File: src/rtl/cache_refill_ctrl.sv
// cache_refill_ctrl: refills one 4-word cache line over a 32-bit beat bus,
// writing back a dirty victim first.
module cache_refill_ctrl #(
  parameter int ADDR_W = 32,
  parameter int LINE_WORDS = 4
) (
  input  logic                       clk,
  input  logic                       reset,
  input  logic                       miss_req,
  input  logic [ADDR_W-1:0]          miss_addr,
  input  logic                       wb_dirty,
  input  logic [ADDR_W-1:0]          wb_addr,
  input  logic [32*LINE_WORDS-1:0]   wb_line,
  output logic                       miss_busy,
  output logic                       fill_valid,
  output logic [ADDR_W-1:0]          fill_addr,
  output logic [32*LINE_WORDS-1:0]   fill_line,
  output logic                       mem_req,
  output logic                       mem_we,
  output logic [ADDR_W-1:0]          mem_addr,
  output logic [31:0]                mem_wdata,
  input  logic                       mem_ack,
  input  logic [31:0]                mem_rdata,
  output logic [15:0]                refill_count
);
  typedef enum logic [1:0] {IDLE, WB, FETCH, DONE} state_e;
  state_e state_q, state_d;
  logic [1:0] beat_q, beat_d;
  // Only line indices are stored, so every beat address stays inside its line.
  logic [ADDR_W-5:0] miss_base_q, miss_base_d, wb_base_q, wb_base_d, fill_base_q, fill_base_d;
  logic [32*LINE_WORDS-1:0] wb_line_q, wb_line_d, fill_line_q, fill_line_d;
  logic [15:0] refill_count_q, refill_count_d;
  always_ff @(posedge clk)
    if (!reset) begin
      state_q        <= IDLE;
      beat_q         <= '0;
      miss_base_q    <= '0;
      wb_base_q      <= '0;
      fill_base_q    <= '0;
      wb_line_q      <= '0;
      fill_line_q    <= '0;
      refill_count_q <= '0;
    end else begin
      state_q        <= state_d;
      beat_q         <= beat_d;
      miss_base_q    <= miss_base_d;
      wb_base_q      <= wb_base_d;
      fill_base_q    <= fill_base_d;
      wb_line_q      <= wb_line_d;
      fill_line_q    <= fill_line_d;
      refill_count_q <= refill_count_d;
    end
  always_comb begin
    state_d        = state_q;
    beat_d         = beat_q;
    miss_base_d    = miss_base_q;
    wb_base_d      = wb_base_q;
    fill_base_d    = fill_base_q;
    wb_line_d      = wb_line_q;
    fill_line_d    = fill_line_q;
    refill_count_d = refill_count_q;
    case (state_q)
      IDLE: if (miss_req) begin
        state_d     = wb_dirty ? WB : FETCH;
        beat_d      = '0;
        miss_base_d = miss_addr[ADDR_W-1:4];
        wb_base_d   = wb_addr[ADDR_W-1:4];
        wb_line_d   = wb_line;
      end
      WB: if (mem_ack) begin
        beat_d  = beat_q + 2'd1;
        state_d = beat_q == 2'd3 ? FETCH : WB;
      end
      FETCH: begin
        fill_base_d = miss_base_q;
        if (mem_ack) begin
          fill_line_d[{beat_q, 5'd0} +: 32] = mem_rdata;
          beat_d  = beat_q + 2'd1;
          state_d = beat_q == 2'd3 ? DONE : FETCH;
        end
      end
      DONE: begin
        state_d        = IDLE;
        refill_count_d = refill_count_q + {15'd0, ~&refill_count_q};
      end
    endcase
  end
  always_comb begin
    miss_busy  = state_q != IDLE;
    mem_req    = state_q == WB || state_q == FETCH;
    mem_we     = state_q == WB;
    fill_valid = state_q == DONE;
    mem_addr   = state_q == WB ? {wb_base_q, beat_q, 2'b00} :
                 state_q == FETCH ? {miss_base_q, beat_q, 2'b00} : '0;
    mem_wdata  = state_q == WB ? wb_line_q[{beat_q, 5'd0} +: 32] : '0;
  end
  assign fill_addr    = {fill_base_q, 4'h0};
  assign fill_line    = fill_line_q;
  assign refill_count = refill_count_q;
endmodule

File: config.mk
export PLATFORM = asap7
export DESIGN_NAME = cache_refill_ctrl
export DESIGN_NICKNAME = d
export VERILOG_FILES = /design/src/rtl/cache_refill_ctrl.sv
export SDC_FILE = /design/constraint.sdc
export NUM_CORES = 1
export LEC_CHECK = 0
export BUFFER_PORTS_ARGS = -buffer_cell BUFx2_ASAP7_75t_R
export CAP_MARGIN = 5
export CORE_UTILIZATION = 25
export CORNER = BC
export DETAILED_ROUTE_END_ITERATION = 7
export HOLD_SLACK_MARGIN = 15.0
export SLEW_MARGIN = 5
export SYNTH_ARGS = -nofsm -noshare
export SYNTH_HDL_FRONTEND = slang
export SYNTH_SLANG_ARGS = --single-unit
File: constraint.sdc
# times in ps, capacitances in fF
create_clock -name clk -period 570 [get_ports clk]
set_clock_uncertainty 10 [all_clocks]
set_input_delay 28.5 -clock clk [delete_from_list [all_inputs] [get_ports clk]]
set_output_delay 28.5 -clock clk [all_outputs]
set_load 0.5 [all_outputs]
==> impl_metrics.json, run 1 <==
{
  "outcome": "finished with violations",
  "violations": "hold timing",
  "path_max_fanout": 92,
  "layout_worst_path_cycle_share": 0.725,
  "synthesis.area_per_instance_sq_um": 0.130,
  "unrepaired_setup_endpoints_after_global_routing": "false",
  "start_util": 0.253,
  "drt.antenna.violating_nets": 0,
  "cp_data_required_time_ps": 532,
  "detailedRoute.firstIterationViolations": 492,
  "tritoncts": "done",
  "port-buffer-count": 458,
  "synthTopCellsByArea": "DFFHQNx1_ASAP7_75t_R (46%), OA211x2_ASAP7_75t_R (21%), NAND2x1_ASAP7_75t_R (11%)",
  "die-area_sq_mm": 0.00104,
  "final.fill_count": 3791,
  "post-synth-top-area-cell": "DFFHQNx1_ASAP7_75t_R",
  "slew_headroom": 0.180,
  "seqPwrFrac": 0.437,
  "top_level_ports": 473,
  "m3WireLength_um": 3870,
  "detail_route.vias_per_cell": 6.63,
  "static-leakage-power_nw": 214,
  "worst-setup-path-type": "reg2out",
  "seqCellArea_sq_um": 105,
  "area_delta_synth_final_pct": 51.7,
  "p_switching_w": 0.000663,
  "synthesized_cell_area_sq_um": 229,
  "wirelength_um": 8000,
  "cts.clk_slew.worst_paths_ps": 19,
  "cts_root_buffer": "BUFx8_ASAP7_75t_R",
  "layout.cells.most_common": "BUFx2_ASAP7_75t_R",
  "layout.nets": 3383,
  "hold_path.class": "in2reg",
  "max_slew.worst_pin.slew_ps": 262,
  "end_kind": "output pin",
  "cts-buffers-inserted": 22,
  "clock_h_tree_levels": 1,
  "fmax_ghz": 2.42,
  "postCtsResizedCells": 0,
  "cts_hold_buf": 479,
  "power_per_cell_area_mw_per_mm2": 7250,
  "setup_viol": 0,
  "multiInputGateArea_sq_um": 99.2,
  "grt_use_total": 0.0788,
  "power_frac_comb": 0.237,
  "switching_share": 0.264,
  "core-area_sq_um": 905,
  "maximum_buffer_depth_of_the_clock_tree": 3,
  "dpl_cell_area_sq_um": 260,
  "post-route-drc-count": 0,
  "timing.critical_path.slowest_cell_delay_ps": 83,
  "final_period_minus_worst_setup_slack_ps": 414,
  "worstSetupStartpointType": "flip-flop",
  "fin_setup_tns_ps": 0,
  "timing.max_cap.violations": 0,
  "post_synth_inst_count": 1759,
  "timing_hold_violations_final": 1,
  "number_of_global_route_vias_before_repair": 19000,
  "critical_path.slowest_cell": "DFFHQNx3_ASAP7_75t_R",
  "synth_cell_type_count": 27,
  "grt_start_max_net_pins": 106,
  "commonest_non_fill_non_tap_cells_in_the_layout": "BUFx2_ASAP7_75t_R (1517), OA211x2_ASAP7_75t_R (410), DFFHQNx1_ASAP7_75t_R (359), NAND2x1_ASAP7_75t_R (292), INVx1_ASAP7_75t_R (273)",
  "post-cts-setup-buffer-count": 0,
  "post_route_cells_drive_above_1_share": 0.643,
  "die_x_um": 32.2,
  "yosys.area.top_type_share": 0.459,
  "routedLengthm2_um": 2760,
  "route.detailed.wl_per_inst_um": 2.32,
  "synth_sequential_area_ratio": 0.459,
  "synthesis.yosys.warnings": 1,
  "antennaDiodeCount": 0,
  "crit_chain": "BUFx6f, NAND2x1, OA211x2, OA21x2, BUFx2",
  "global_route_wire_length_before_repair_um": 10600,
  "tritoncts_num_sinks": 360,
  "design_area_sq_um": 347,
  "m4_wirelength_um": 1010,
  "p_int_w": 0.00185,
  "worst_ir_drop_vdd_v": 0.00246,
  "route.vias.total": 22900,
  "clk_latency_ps": 74,
  "placement_rows": 111,
  "die_height_um": 32.2,
  "report.final.slew_viol_count": 0,
  "grt_overflow_total": 0,
  "detailed_place_hpwl_um": 4670,
  "worst_hold_slack_ps": -0.0510,
  "clock_power_frac": 0.327,
  "postSynthRegisterBits": 360,
  "firstDrtPassIters": 5,
  "cp.arrival_ps": 375,
  "gp_routability_congestion": 0.553
}
## critical path, delay by kind of cell (launching register included)
family | cells | cell delay, ps
simple gates | 1 | 39
buf+inv | 2 | 55
flops | 1 | 83
compound gates | 2 | 43
## layer usage
metal | track usage | part of all wire
M6 | 0 | 0.00038
M5 | 0.0205 | 0.044
M2 | 0.176 | 0.34
M4 | 0.0330 | 0.13
M7 | 0 | 0
M3 | 0.156 | 0.48
## path summary, 6_finish.rpt
kind / depth (start not counted) / to / start / slack (ps)
worst min-delay path: 5 / wb_line_q[61] / wb_line[61] / -0.05
worst max-delay path: 5 / mem_wdata[18] / beat_q[0] / 156
worst max register to register: 6 / miss_base_q[26] / state_q[0] / 192
worst min register to register: 1 / refill_count[8] / refill_count[8] / 33
## cells in the mapped netlist, drive strengths merged
library cell,number
NOR3,2
NOR2,5
AOI21,3
AOI211,1
OAI21,8
AND3,9
NAND2,295
OR3,10
OR2,1
OA21,33
OR5,3
OR4,9
DFFHQN,360
TIELO,1
AO21,129
XNOR2,4
INV,274
AND2,5
OAI22,29
OA211,410
BUF,168
## power by group through the flow
stage | Sequential (W) | Combinational [W] | Clock, W
6_report | 0.00110 | 0.000595 | 0.000821
5_1_grt | 0.00110 | 0.000622 | 0.000856
4_1_cts | 0.00110 | 0.000487 | 0.000830
3_5_place_dp | 0.00113 | 0.000398 | 0
3_3_place_gp | 0.00113 | 0.000395 | 0
2_1_floorplan | 0.00112 | 0.000309 | 0
## kinds of logic after synthesis
group	count (synthesis)	synth area share
AOI/OAI and AO/OA	613	0.298
xor gates and xnor gates	4	0.00293
buffers and inverters	442	0.108
DFF	360	0.459
other	1	0.000191
and+or+nand+nor	339	0.132
## registers in the layout, summed over array words and instances, names as in the netlist
name	cells
wb_base_q	28
beat_q	2
state_q	2
fill_base_q	28
refill_count	16
fill_line	128
wb_line_q	128
miss_base_q	28
## area by class of cell
type	count	share of cell area
multi-input combinational	956	0.286
clock inverter	4	0.00198
timing repair buffer	1534	0.324
tie	6	0.000757
sequential	360	0.303
tap	278	0.0234
clock buffer	36	0.0263
inverter	274	0.0346
## through the flow
step	std cells	util	setup slack [ps]	total power, W	hold slack [ps]
2_1_floorplan	1764	-	353	0.00143	27.7
3_3_place_gp	2353	0.287	227	0.00152	31.3
3_5_place_dp	2353	0.287	225	0.00153	32.7
4_1_cts	2872	0.337	209	0.00242	-39.3
5_1_grt	3448	0.383	137	0.00258	-1.17
6_report	3448	0.383	156	0.00251	-0.0510
No activity file was read; power rests on OpenSTA's default activity.
==> inputs of run 2 (changes only) <==
- clock period: 570 -> 430 ps (I/O delays scaled with it)
==> impl_metrics.json, run 2 (same netlist as run 1, synthesis figures left out) <==
{
  "fmax_ghz": 2.60,
  "grt_use_total": 0.0793,
  "p_int_w": 0.00241,
  "number_of_global_route_vias_before_repair": 19200,
  "firstDrtPassIters": 4,
  "postCtsResizedCells": 0,
  "die-area_sq_mm": 0.00104,
  "commonest_non_fill_non_tap_cells_in_the_layout": "BUFx2_ASAP7_75t_R (1517), OA211x2_ASAP7_75t_R (410), DFFHQNx1_ASAP7_75t_R (359), NAND2x1_ASAP7_75t_R (292), INVx1_ASAP7_75t_R (273)",
  "clock_h_tree_levels": 1,
  "layout_worst_path_cycle_share": 0.895,
  "placement_rows": 111,
  "final.fill_count": 3869,
  "top_level_ports": 473,
  "path_max_fanout": 84,
  "fin_setup_tns_ps": 0,
  "antennaDiodeCount": 0,
  "slew_headroom": -0.0545,
  "switching_share": 0.271,
  "final_period_minus_worst_setup_slack_ps": 385,
  "m4_wirelength_um": 1040,
  "grt_start_max_net_pins": 143,
  "max_slew.worst_pin.slew_ps": 337,
  "power_per_cell_area_mw_per_mm2": 9510,
  "detailedRoute.firstIterationViolations": 470,
  "drt.antenna.violating_nets": 0,
  "outcome": "finished with violations",
  "post-place-cells": 2363,
  "cts-buffers-inserted": 21,
  "core-area_sq_um": 905,
  "power_frac_comb": 0.240,
  "post-route-drc-count": 0,
  "tritoncts_num_sinks": 360,
  "clk_latency_ps": 72,
  "cts_root_buffer": "BUFx8_ASAP7_75t_R",
  "grt_overflow_total": 0,
  "worst_hold_slack_ps": -6.23,
  "hold_path.class": "in2reg",
  "tritoncts": "done",
  "detail_route.vias_per_cell": 6.68,
  "die_height_um": 32.2,
  "maximum_buffer_depth_of_the_clock_tree": 3,
  "end_kind": "output pin",
  "gp_routability_congestion": 0.560,
  "clock_power_frac": 0.321,
  "port-buffer-count": 458,
  "post_route_cells_drive_above_1_share": 0.645,
  "worst-setup-path-type": "reg2out",
  "p_switching_w": 0.000899,
  "seqPwrFrac": 0.439,
  "timing_hold_violations_final": 75,
  "critical_path.slowest_cell": "DFFHQNx3_ASAP7_75t_R",
  "layout.nets": 3396,
  "global_route_wire_length_before_repair_um": 10600,
  "cp.arrival_ps": 353,
  "cts.clk_slew.worst_paths_ps": 15,
  "route.vias.total": 23100,
  "route.detailed.wl_per_inst_um": 2.35,
  "setup_viol": 0,
  "detailed_place_hpwl_um": 4770,
  "static-leakage-power_nw": 216,
  "worst_ir_drop_vdd_v": 0.00357,
  "routedLengthm2_um": 2780,
  "start_util": 0.253,
  "cp_data_required_time_ps": 399,
  "worstSetupStartpointType": "flip-flop",
  "fin_total_pwr_w": 0.00331,
  "timing.critical_path.slowest_cell_delay_ps": 75,
  "unrepaired_setup_endpoints_after_global_routing": "false",
  "die_x_um": 32.2,
  "timing.max_cap.violations": 0,
  "wirelength_um": 8120,
  "layout.cells.most_common": "BUFx2_ASAP7_75t_R",
  "report.final.slew_viol_count": 51,
  "m3WireLength_um": 3960,
  "post_layout_nonfiller_instances": 3460,
  "crit_chain": "BUFx6f, NAND2x1, OA211x2, OA21x2, BUFx2",
  "area_delta_synth_final_pct": 52.2,
  "post-cts-setup-buffer-count": 0,
  "violations": "hold timing, slew limit"
}
[run 2: cell count changes in the layout (fill, tap and decap cells not counted), sizes merged]
cell | before | now
BUF | 1570 | 1577
INV | 277 | 282
[run 2: layout make-up]
| class | instances | area [sq um] | share of cell area |
|---|---|---|---|
| Multi-Input combinational cell | 956 | 99.2 | 0.285 |
| Tap cell | 278 | 8.11 | 0.0233 |
| Clock inverter | 9 | 1.39 | 0.00398 |
| Clock buffer | 29 | 8.09 | 0.0232 |
| Sequential cell | 360 | 105 | 0.302 |
| Tie cell | 6 | 0.262 | 0.000754 |
| Inverter | 274 | 12.0 | 0.0345 |
| Timing Repair Buffer | 1548 | 114 | 0.328 |
[run 2: critical path, delay by kind of cell (launching register included)]
family                 cells  cell delay [ps]
AND/OR/NAND/NOR            1               42
AO/OA/AOI/OAI              2               46
buffers and inverters      2               45
flip-flops                 1               75
[run 2: repair_timing]
action | CTS | global route
hold buffers | 482 | 577
endpoints found under the hold margin | 316 | 309
setup endpoints to repair | 0 | 0
[run 2: path summary, 6_finish.rpt]
check | from | endpoint | slack [ps] | cells past startpoint
setup / recovery | beat_q[0] | mem_wdata[17] | 45 | 5
hold / removal | wb_addr[26] | wb_base_q[22] | -6 | 5
setup reg to reg | state_q[1] | fill_line[90] | 88 | 7
hold reg to reg | refill_count[15] | refill_count[15] | 32 | 1
[run 2: layer usage]
layer  GRT usage  share of wire
M2         0.182           0.34
M3         0.155           0.49
M4        0.0306           0.13
M5        0.0189          0.042
M6             0              0
M7             0              0
[run 2: stage by stage]
step,instance area [sq um],utilization,setup WS [ps]
finish,348,0.385,45.3
global route,348,0.385,47.7
floorplan,229,-,218
global placement,261,0.289,111
detailed placement,261,0.289,108
CTS,306,0.338,65.1
[run 2: power by group through the flow]
stage          sequential (W)  combinational [W]  clock, W
4_1_cts               0.00145           0.000660   0.00107
3_3_place_gp          0.00149           0.000530         0
2_1_floorplan         0.00148           0.000410         0
3_5_place_dp          0.00149           0.000535         0
6_report              0.00145           0.000794   0.00106
5_1_grt               0.00146           0.000826   0.00111
==> inputs of run 3 (changes only) <==
==> constraint.sdc (replaced) <==
# times in ps, capacitances in fF
create_clock -name clk -period 430 [get_ports clk]
set_clock_uncertainty 10 [all_clocks]
set_input_delay 43 -clock clk [delete_from_list [all_inputs] [get_ports clk]]
set_output_delay 43 -clock clk [all_outputs]
set_load 0.5 [all_outputs]
==> impl_metrics.json, run 3 (same netlist as run 1, synthesis figures left out) <==
{
  "global_route_wire_length_before_repair_um": 10600,
  "fin_ws_ps": 50.6,
  "worst_reg2reg_path_endpoint": "wb_base_q[21]",
  "maximum_buffer_depth_of_the_clock_tree": 3,
  "static-leakage-power_nw": 207,
  "layout.nets": 3198,
  "timing.max_cap.violations": 0,
  "regToRegStartpoint": "state_q[1]",
  "hold_path.class": "in2reg",
  "setup_viol": 0,
  "route.vias.total": 22000,
  "grt_use_total": 0.0793,
  "worst_ir_drop_vdd_v": 0.00461,
  "cts_root_buffer": "BUFx8_ASAP7_75t_R",
  "worstSetupStartpointType": "flip-flop",
  "die_height_um": 32.2,
  "preCtsSetupSlack_ps": 118,
  "detailed_place_hpwl_um": 4840,
  "post-route-drc-count": 0,
  "power_per_cell_area_mw_per_mm2": 9710,
  "gp_routability_congestion": 0.558,
  "fin_setup_tns_ps": 0,
  "m4_wirelength_um": 949,
  "tritoncts": "done",
  "slew_headroom": 0.385,
  "m3WireLength_um": 3670,
  "outcome": "complete, no violations",
  "cts_hold_buf": 484,
  "port-buffer-count": 458,
  "report.final.slew_viol_count": 0,
  "multiInputGateArea_sq_um": 99.2,
  "clock_h_tree_levels": 1,
  "end_kind": "output pin",
  "detailedRoute.firstIterationViolations": 517,
  "worst-setup-path-type": "reg2out",
  "placement_rows": 111,
  "post_route_cells_drive_above_1_share": 0.621,
  "area_delta_synth_final_pct": 46.0,
  "seqCellArea_sq_um": 105,
  "worst_setup_path_startpoint": "state_q[1]",
  "cp.arrival_ps": 326,
  "crit_end": "mem_addr[28]",
  "number_of_global_route_vias_before_repair": 18900,
  "drt.antenna.violating_nets": 0,
  "final_period_minus_worst_setup_slack_ps": 379,
  "commonest_non_fill_non_tap_cells_in_the_layout": "BUFx2_ASAP7_75t_R (1319), OA211x2_ASAP7_75t_R (410), DFFHQNx1_ASAP7_75t_R (359), NAND2x1_ASAP7_75t_R (292), INVx1_ASAP7_75t_R (273)",
  "antennaDiodeCount": 0,
  "final.fill_count": 3864,
  "post-cts-setup-buffer-count": 0,
  "route.detailed.wl_per_inst_um": 2.35,
  "worstHoldStart": "miss_addr[4]",
  "die_x_um": 32.2,
  "detail_route.vias_per_cell": 6.74,
  "firstDrtPassIters": 4,
  "die-area_sq_mm": 0.00104,
  "path_max_fanout": 58,
  "start_util": 0.253,
  "timing_hold_violations_final": 0,
  "postCtsResizedCells": 0,
  "cp_data_required_time_ps": 377,
  "fmax_ghz": 2.64,
  "clk_latency_ps": 75,
  "cts-buffers-inserted": 21,
  "grt_start_max_net_pins": 136,
  "core-area_sq_um": 905,
  "max_slew.worst_pin.slew_ps": 197,
  "grt_overflow_total": 0,
  "unrepaired_setup_endpoints_after_global_routing": "false",
  "layout.cells.most_common": "BUFx2_ASAP7_75t_R",
  "tritoncts_num_sinks": 360,
  "top_level_ports": 473,
  "layout_worst_path_cycle_share": 0.882,
  "cts.clk_slew.worst_paths_ps": 18,
  "wirelength_um": 7680,
  "reg2reg_setup_slack_ps": 95,
  "reg2reg_depth": 7,
  "routedLengthm2_um": 2750
}
run 3: layout make-up:
type | instances | share of cell area
tie cells | 6 | 0.000786
multi-input cells | 956 | 0.297
clock buffers | 33 | 0.0250
repair buffers | 1350 | 0.299
clock inverters | 5 | 0.00297
well taps | 278 | 0.0243
inverters | 274 | 0.0360
flip-flops and latches | 360 | 0.315
run 3: worst min path at each step:
stage	end	cells after the start
after CTS	wb_line_q[40]	2
after global placement	refill_count[15]	1
after global routing	wb_line_q[29]	5
after detailed placement	refill_count[15]	1
final	miss_base_q[0]	5
after floorplan	refill_count[15]	1
run 3: power by group:
group / switching (W) / internal (W)
clock: 0.000489 / 0.000551
combinational: 0.000314 / 0.000434
sequential: 0.0000608 / 0.00139
run 3: through the flow:
stage | total power (W) | instance area (sq um) | util | cells | hold slack (ps)
3_3_place_gp | 0.00202 | 262 | 0.289 | 2366 | 31.1
5_1_grt | 0.00332 | 334 | 0.369 | 3262 | 13.6
4_1_cts | 0.00316 | 306 | 0.338 | 2888 | -23.8
6_report | 0.00324 | 334 | 0.369 | 3262 | 17.2
2_1_floorplan | 0.00189 | 229 | - | 1764 | 27.7
3_5_place_dp | 0.00203 | 262 | 0.289 | 2366 | 30.6
run 3: per-layer routing:
layer  share of wire  track usage  up-vias
M2              0.36        0.180    11600
M3              0.48        0.157     1729
M6                 0            0        0
M4              0.12       0.0299      303
M1                 -            -     8359
M7                 0            0        -
M5             0.041       0.0196        2
run 3: critical path, stage by stage (launching register included):
cell and delay, ps:
DFFHQNx1_ASAP7_75t_R 70, INVx1_ASAP7_75t_R 23, NAND2x2_ASAP7_75t_R 18, BUFx3_ASAP7_75t_R 50
OAI22x1_ASAP7_75t_R 23, BUFx2_ASAP7_75t_R 21
